===== config.mk =====
export PLATFORM = asap7
export DESIGN_NAME = ecc_enc_sequencer
export DESIGN_NICKNAME = d
export VERILOG_FILES = /design/src/rtl/ecc_enc_sequencer.sv
export SDC_FILE = /design/constraint.sdc
export NUM_CORES = 1
export LEC_CHECK = 0
export BUFFER_PORTS_ARGS = -buffer_cell BUFx2_ASAP7_75t_R
export CAP_MARGIN = 20
export CORE_MARGIN = 1
export CORE_UTILIZATION = 59
export CORNER = BC
export CTS_CLUSTER_SIZE = 30
export DETAILED_ROUTE_END_ITERATION = 10
export GPL_ROUTABILITY_DRIVEN = 0
export GPL_TIMING_DRIVEN = 0
export PLACE_DENSITY = 0.87
export REMOVE_ABC_BUFFERS = 1
export SLEW_MARGIN = 20
export SYNTH_ARGS = -nofsm -noshare
export SYNTH_HDL_FRONTEND = slang
export SYNTH_SLANG_ARGS = --single-unit

===== constraint.sdc =====
# times in ps, capacitances in fF
create_clock -name clk -period 530 [get_ports clk]
set_input_delay 159 -clock clk [delete_from_list [all_inputs] [get_ports clk]]
set_output_delay 159 -clock clk [all_outputs]
set_load 5 [all_outputs]

===== src/rtl/ecc_enc_sequencer.sv =====
// APB-slave sequencer for the codeword encoder: holds DATA/WIDTH/RESULT/STATUS registers,
// launches one registered encoder pass per start command and captures the encoded word.
module ecc_enc_sequencer #(
   parameter int AMBA_ADDR_WIDTH = 20,
   parameter int AMBA_WORD       = 32,
   parameter int DATA_WIDTH      = 32
) (
   input  logic                       clk,
   input  logic                       rst,
   input  logic [AMBA_ADDR_WIDTH-1:0] PADDR,
   input  logic                       PSEL,
   input  logic                       PENABLE,
   input  logic                       PWRITE,
   input  logic [AMBA_WORD-1:0]       PWDATA,
   output logic [AMBA_WORD-1:0]       PRDATA,
   output logic [AMBA_WORD-1:0]       enc_data,
   output logic                       enc_small,
   output logic                       enc_medium,
   output logic                       enc_large,
   input  logic [AMBA_WORD-1:0]       enc_result,
   output logic                       busy,
   output logic                       operation_done
);

   localparam logic [4:0] ADDR_CTRL   = 5'h00;
   localparam logic [4:0] ADDR_DATA   = 5'h04;
   localparam logic [4:0] ADDR_WIDTH  = 5'h08;
   localparam logic [4:0] ADDR_RESULT = 5'h0C;
   localparam logic [4:0] ADDR_STATUS = 5'h10;
   localparam logic [1:0] WIDTH_BAD   = 2'b11;

   typedef enum logic [1:0] {IDLE, LAUNCH, CAPTURE, DONE} state_e;

   state_e                 stateQ, stateD;
   logic [DATA_WIDTH-1:0]  dataQ, dataD;
   logic [DATA_WIDTH-1:0]  dataShQ, dataShD;
   logic [1:0]             widthQ, widthD;
   logic [1:0]             widthShQ, widthShD;
   logic [AMBA_WORD-1:0]   resultQ, resultD;
   logic                   doneQ, doneD;
   logic                   errQ, errD;
   logic                   ovrQ, ovrD;

   logic [4:0] addr;
   logic       wrEn;
   logic       startReq;
   logic       canStart;
   logic       startAcc;
   logic       startValid;
   logic       unusedAddrBits;

   assign addr           = PADDR[4:0];
   assign unusedAddrBits = ^PADDR[AMBA_ADDR_WIDTH-1:5];
   assign wrEn           = PSEL & PENABLE & PWRITE;
   assign startReq       = wrEn && (addr == ADDR_CTRL) && PWDATA[0];
   // A start is only taken when no operation is in flight; DONE allows back-to-back launch.
   assign canStart       = (stateQ == IDLE) || (stateQ == DONE);
   assign startAcc       = startReq && canStart;
   assign startValid     = startAcc && (widthQ != WIDTH_BAD);

   always_ff @(posedge clk or posedge rst) begin
      if (rst) begin
         stateQ <= IDLE;
      end else begin
         stateQ <= stateD;
      end
   end

   always_comb begin
      stateD = stateQ;
      case (stateQ)
         IDLE:    if (startAcc) stateD = startValid ? LAUNCH : DONE;
         LAUNCH:  stateD = CAPTURE;
         CAPTURE: stateD = DONE;
         DONE:    if (startAcc) stateD = startValid ? LAUNCH : DONE;
                  else          stateD = IDLE;
         default: stateD = IDLE;
      endcase
   end

   always_comb begin
      busy           = 1'b0;
      operation_done = 1'b0;
      enc_small      = 1'b0;
      enc_medium     = 1'b0;
      enc_large      = 1'b0;
      case (stateQ)
         LAUNCH, CAPTURE: begin
            busy       = 1'b1;
            enc_small  = (widthShQ == 2'b00);
            enc_medium = (widthShQ == 2'b01);
            enc_large  = (widthShQ == 2'b10);
         end
         DONE:    operation_done = 1'b1;
         default: ;
      endcase
   end

   assign enc_data = AMBA_WORD'(dataShQ);

   // Register next-state: APB writes first, then sequencer events so hardware sets win over W1C.
   always_comb begin
      dataD    = dataQ;
      widthD   = widthQ;
      dataShD  = dataShQ;
      widthShD = widthShQ;
      resultD  = resultQ;
      doneD    = doneQ;
      errD     = errQ;
      ovrD     = ovrQ;
      if (wrEn) begin
         case (addr)
            ADDR_DATA:   dataD  = DATA_WIDTH'(PWDATA);
            ADDR_WIDTH:  widthD = PWDATA[1:0];
            ADDR_STATUS: begin
               if (PWDATA[1]) doneD = 1'b0;
               if (PWDATA[2]) errD  = 1'b0;
               if (PWDATA[3]) ovrD  = 1'b0;
            end
            default: ;
         endcase
      end
      if (startAcc) begin
         dataShD  = dataQ;
         widthShD = widthQ;
         if (startValid) begin
            doneD = 1'b0;
            errD  = 1'b0;
         end else begin
            errD  = 1'b1;
         end
      end
      if (startReq && !canStart) ovrD = 1'b1;
      if (stateQ == CAPTURE) resultD = enc_result;
      if (stateD == DONE) doneD = 1'b1;
   end

   always_ff @(posedge clk or posedge rst) begin
      if (rst) begin
         dataQ    <= '0;
         widthQ   <= '0;
         dataShQ  <= '0;
         widthShQ <= '0;
         resultQ  <= '0;
         doneQ    <= 1'b0;
         errQ     <= 1'b0;
         ovrQ     <= 1'b0;
      end else begin
         dataQ    <= dataD;
         widthQ   <= widthD;
         dataShQ  <= dataShD;
         widthShQ <= widthShD;
         resultQ  <= resultD;
         doneQ    <= doneD;
         errQ     <= errD;
         ovrQ     <= ovrD;
      end
   end

   always_comb begin
      PRDATA = '0;
      if (PSEL && !PWRITE) begin
         case (addr)
            ADDR_DATA:   PRDATA = AMBA_WORD'(dataQ);
            ADDR_WIDTH:  PRDATA = {{(AMBA_WORD-2){1'b0}}, widthQ};
            ADDR_RESULT: PRDATA = resultQ;
            ADDR_STATUS: PRDATA = {{(AMBA_WORD-4){1'b0}}, ovrQ, errQ, doneQ, busy};
            default:     PRDATA = '0;
         endcase
      end
   end

endmodule

==> flow_metrics.env <==
export IMPL_grt_pass1_vias=5483
export IMPL_fmax_mhz=1941
export IMPL_place_area_um2=94.35
export IMPL_synthToLayoutAreaGrowth_pct=22.08
export IMPL_cp_slowest_stage_delay_ps=60
export IMPL_path_buf_inv=2
export IMPL_synthArstFlopShare_pct=100.0
export IMPL_endpoint_kind="output pin"
export IMPL_finalInstanceArea_um2=96.01
export IMPL_post_drt_wl_per_cell_um=2.014
export IMPL_die_w_um=13.55
export IMPL_route_m4_wl_um=211
export IMPL_regArea_um2=39.80
export IMPL_ir_drop_mv=3.534
export IMPL_postCtsHoldBufs=0
export IMPL_synthCells=519
export IMPL_outcome="completed"
export IMPL_nets=837
export IMPL_yosys_warnings=1
export IMPL_vias_per_cell=6.797
export IMPL_hold_class="flop to flop"
export IMPL_postRouteAntennaNets=0
export IMPL_start_kind="input port"
export IMPL_synthAdderAreaFrac_pct=0.1669
export IMPL_core_um2=130.4
export IMPL_final_cells=836
export IMPL_clock_sinks=105
export IMPL_vias=5682
export IMPL_multi_input_area_um2=32.35
export IMPL_synth_area_leader_cell="DFFASRHQNx1"
export IMPL_num_io_pins=158
export IMPL_htreeDepth=3
export IMPL_crit_top_cell="BUFx2"
export IMPL_max_slew_margin_rel_pct=25.52
export IMPL_seq_area_frac_synth_pct=50.61
export IMPL_syn_area_um2=78.65
export IMPL_critPathMaxFanout=28
export IMPL_cpLargestDelayFamily="simple AND/OR/NAND/NOR gates"
export IMPL_clock_latency_ps=49
export IMPL_rsz0062_at_grt="no"
export IMPL_synthSimpleGateAreaFrac_pct=17.46
export IMPL_drt_total_wl_mm=1.684
export IMPL_netlist_top_cells_area="DFFASRHQNx1 51%, OA21x2 8.7%, NAND2x1 7.8%"
export IMPL_period_share_pct=97.19
export IMPL_die_y_um=13.55
export IMPL_port_buffers=142
export IMPL_layout_commonest_cell="BUFx2"
export IMPL_firstDrtPassIters=4
export IMPL_fin_ws_ps=14.91
export IMPL_dieArea_um2=183.5
export IMPL_cts_tree="built"
export IMPL_crit_type="input port to output pin"
export IMPL_synth_top_area_share_pct=50.61
export IMPL_grt_overflow=0
export IMPL_rows=42
export IMPL_ys_seq_elements=105
export IMPL_clk_path_buf_depth=2
export IMPL_wl_m2_um=554
export IMPL_cpMaxStageDelayCell="AND3x1"
export IMPL_power_total_w=0.0008754
export IMPL_total_leakage_power_nw=56.98
export IMPL_final_setup_skew_ps=2.921
export IMPL_critPathRequiredTime_ps=371
export IMPL_dp_hpwl_mm=1.180
export IMPL_synth_xor_area_share_pct=0.2039
export IMPL_setup_viol=0
export IMPL_finalHoldViolCount=0
export IMPL_cap_viol_max_count=0
export IMPL_syn_avg_cell_area_um2=0.1515
export IMPL_drc_errors=0
export IMPL_initial_core_util_pct=60.30
export IMPL_wl_m3_um=851
export IMPL_final_fill_count=652
export IMPL_first_iter_violations=148
export IMPL_post_place_ws_ps=20.38
export IMPL_ys_types=29
export IMPL_synth_compound_area_share_pct=23.27
export IMPL_path_clk_slew_ps=21
export IMPL_worstMarginPinSlew_ps=238.3
export IMPL_track_usage_pct=11.48
export IMPL_dp_cells=821
export IMPL_finalCriticalPeriod_ps=515.1
export IMPL_synth_ff_type="DFFASRHQNx1"
export IMPL_cellPowerDensity_nw_per_um2=9118
export IMPL_slew_viol_final=0
export IMPL_most_common_layout_cells="143 x BUFx2, 105 x DFFASRHQNx1, 105 x TIEHIx1"
export IMPL_arrival_ps=356
export IMPL_top_layer="M5"
export IMPL_cts_root_buf="BUFx4"
export IMPL_synth_comb_area_leader="compound AO/OA/AOI/OAI gates"
export IMPL_worstPathCellList="BUFx2 -> OR3x1 -> NOR2x1 -> AND3x1 -> OA211x2 -> BUFx2"
export IMPL_post_cts_repair_setup_buffers=0
export IMPL_grt_max_degree=43
export IMPL_grt_pass1_wl_mm=2.671
export IMPL_cts_repair_resized=0
export IMPL_cts_buffers_inserted=9
export IMPL_antenna_cells=0
export IMPL_drive_above_1_share_pct=40.43
-- power by group --
part           internal (W)  switching (W)  leakage [nW]
sequential         0.000365      0.0000470          13.4
combinational      0.000150       0.000149          42.3
clock             0.0000705      0.0000939          1.28
-- worst reg2reg max path, stage delays in order (launching register included) --
cell	delay (ps)
DFFASRHQNx1	130
XOR2x2	55
OR5x2	91
AND2x2	58
AOI21x1	10
-- synthesized netlist by cell type, types with 3 or more instances --
cell and count:
AND4x1 3, NAND2x1 70, BUFx2 20, OR3x1 6
AND3x1 5, OA211x2 31, AND2x4 28, NOR2x1 5
BUFx12f 3, AND2x2 6, BUFx4f 3, OR4x1 6
OAI21x1 3, INVx1 72, AO21x1 31, AOI21x1 35
BUFx3 5, OA21x2 67, DFFASRHQNx1 105
-- metrics by stage --
step	utilization [%]	TNS [ps]	hold slack, ps
2_1_floorplan	-	0	41.30
3_3_place_gp	71.05	-1465	43.88
3_5_place_dp	72.33	0	44.53
4_1_cts	73.61	0	41.66
5_1_grt	73.61	0	42.12
6_report	73.61	0	41.72
-- registers in the layout, indices dropped and copies added, names as in the netlist, 2 cells and up --
name      cells
dataQ        32
enc_data     32
resultQ      32
stateQ        2
widthQ        2
widthShQ      2
-- final cells by class --
type	instances	share of cell area [%]
flip-flops and latches	105	41.46
multi-input cells	308	33.70
repair buffers	147	12.45
tie cells	105	4.784
inverters	72	3.326
well taps	84	2.551
clock buffers	13	1.579
clock inverters	2	0.1519
-- path summary, 6_finish.rpt --
check / from / end / slack, ps / depth (start not counted)
worst max-delay path: PADDR[4] / PRDATA[8] / 15 / 6
worst min-delay path: dataQ[2] / enc_data[2] / 42 / 1
worst max register to register: stateQ[0] / enc_data[7] / 173 / 4
worst min register to register: dataQ[2] / enc_data[2] / 42 / 1
max in group asynchronous: rst / dataQ[16] / 323 / 4
min in group asynchronous: rst / enc_data[4] / 120 / 2
-- routing by layer --
| metal | global-route usage (%) | up-vias |
|---|---|---|
| M1 | - | 2054 |
| M2 | 25.13 | 3092 |
| M3 | 23.98 | 462 |
| M4 | 3.444 | 74 |
| M5 | 3.832 | 0 |
| M6 | 0 | 0 |
| M7 | 0 | - |
-- cells by family after synthesis --
logic type               count (synthesis)
AND/OR/NAND/NOR                        135
buffers and inverters                  105
other                                    1
XOR/XNOR                                 1
flip-flops                             105
adder cells (fa/ha/maj)                  1
AO/OA/AOI/OAI                          171
Note: power is estimated with default switching activity, not from simulation.
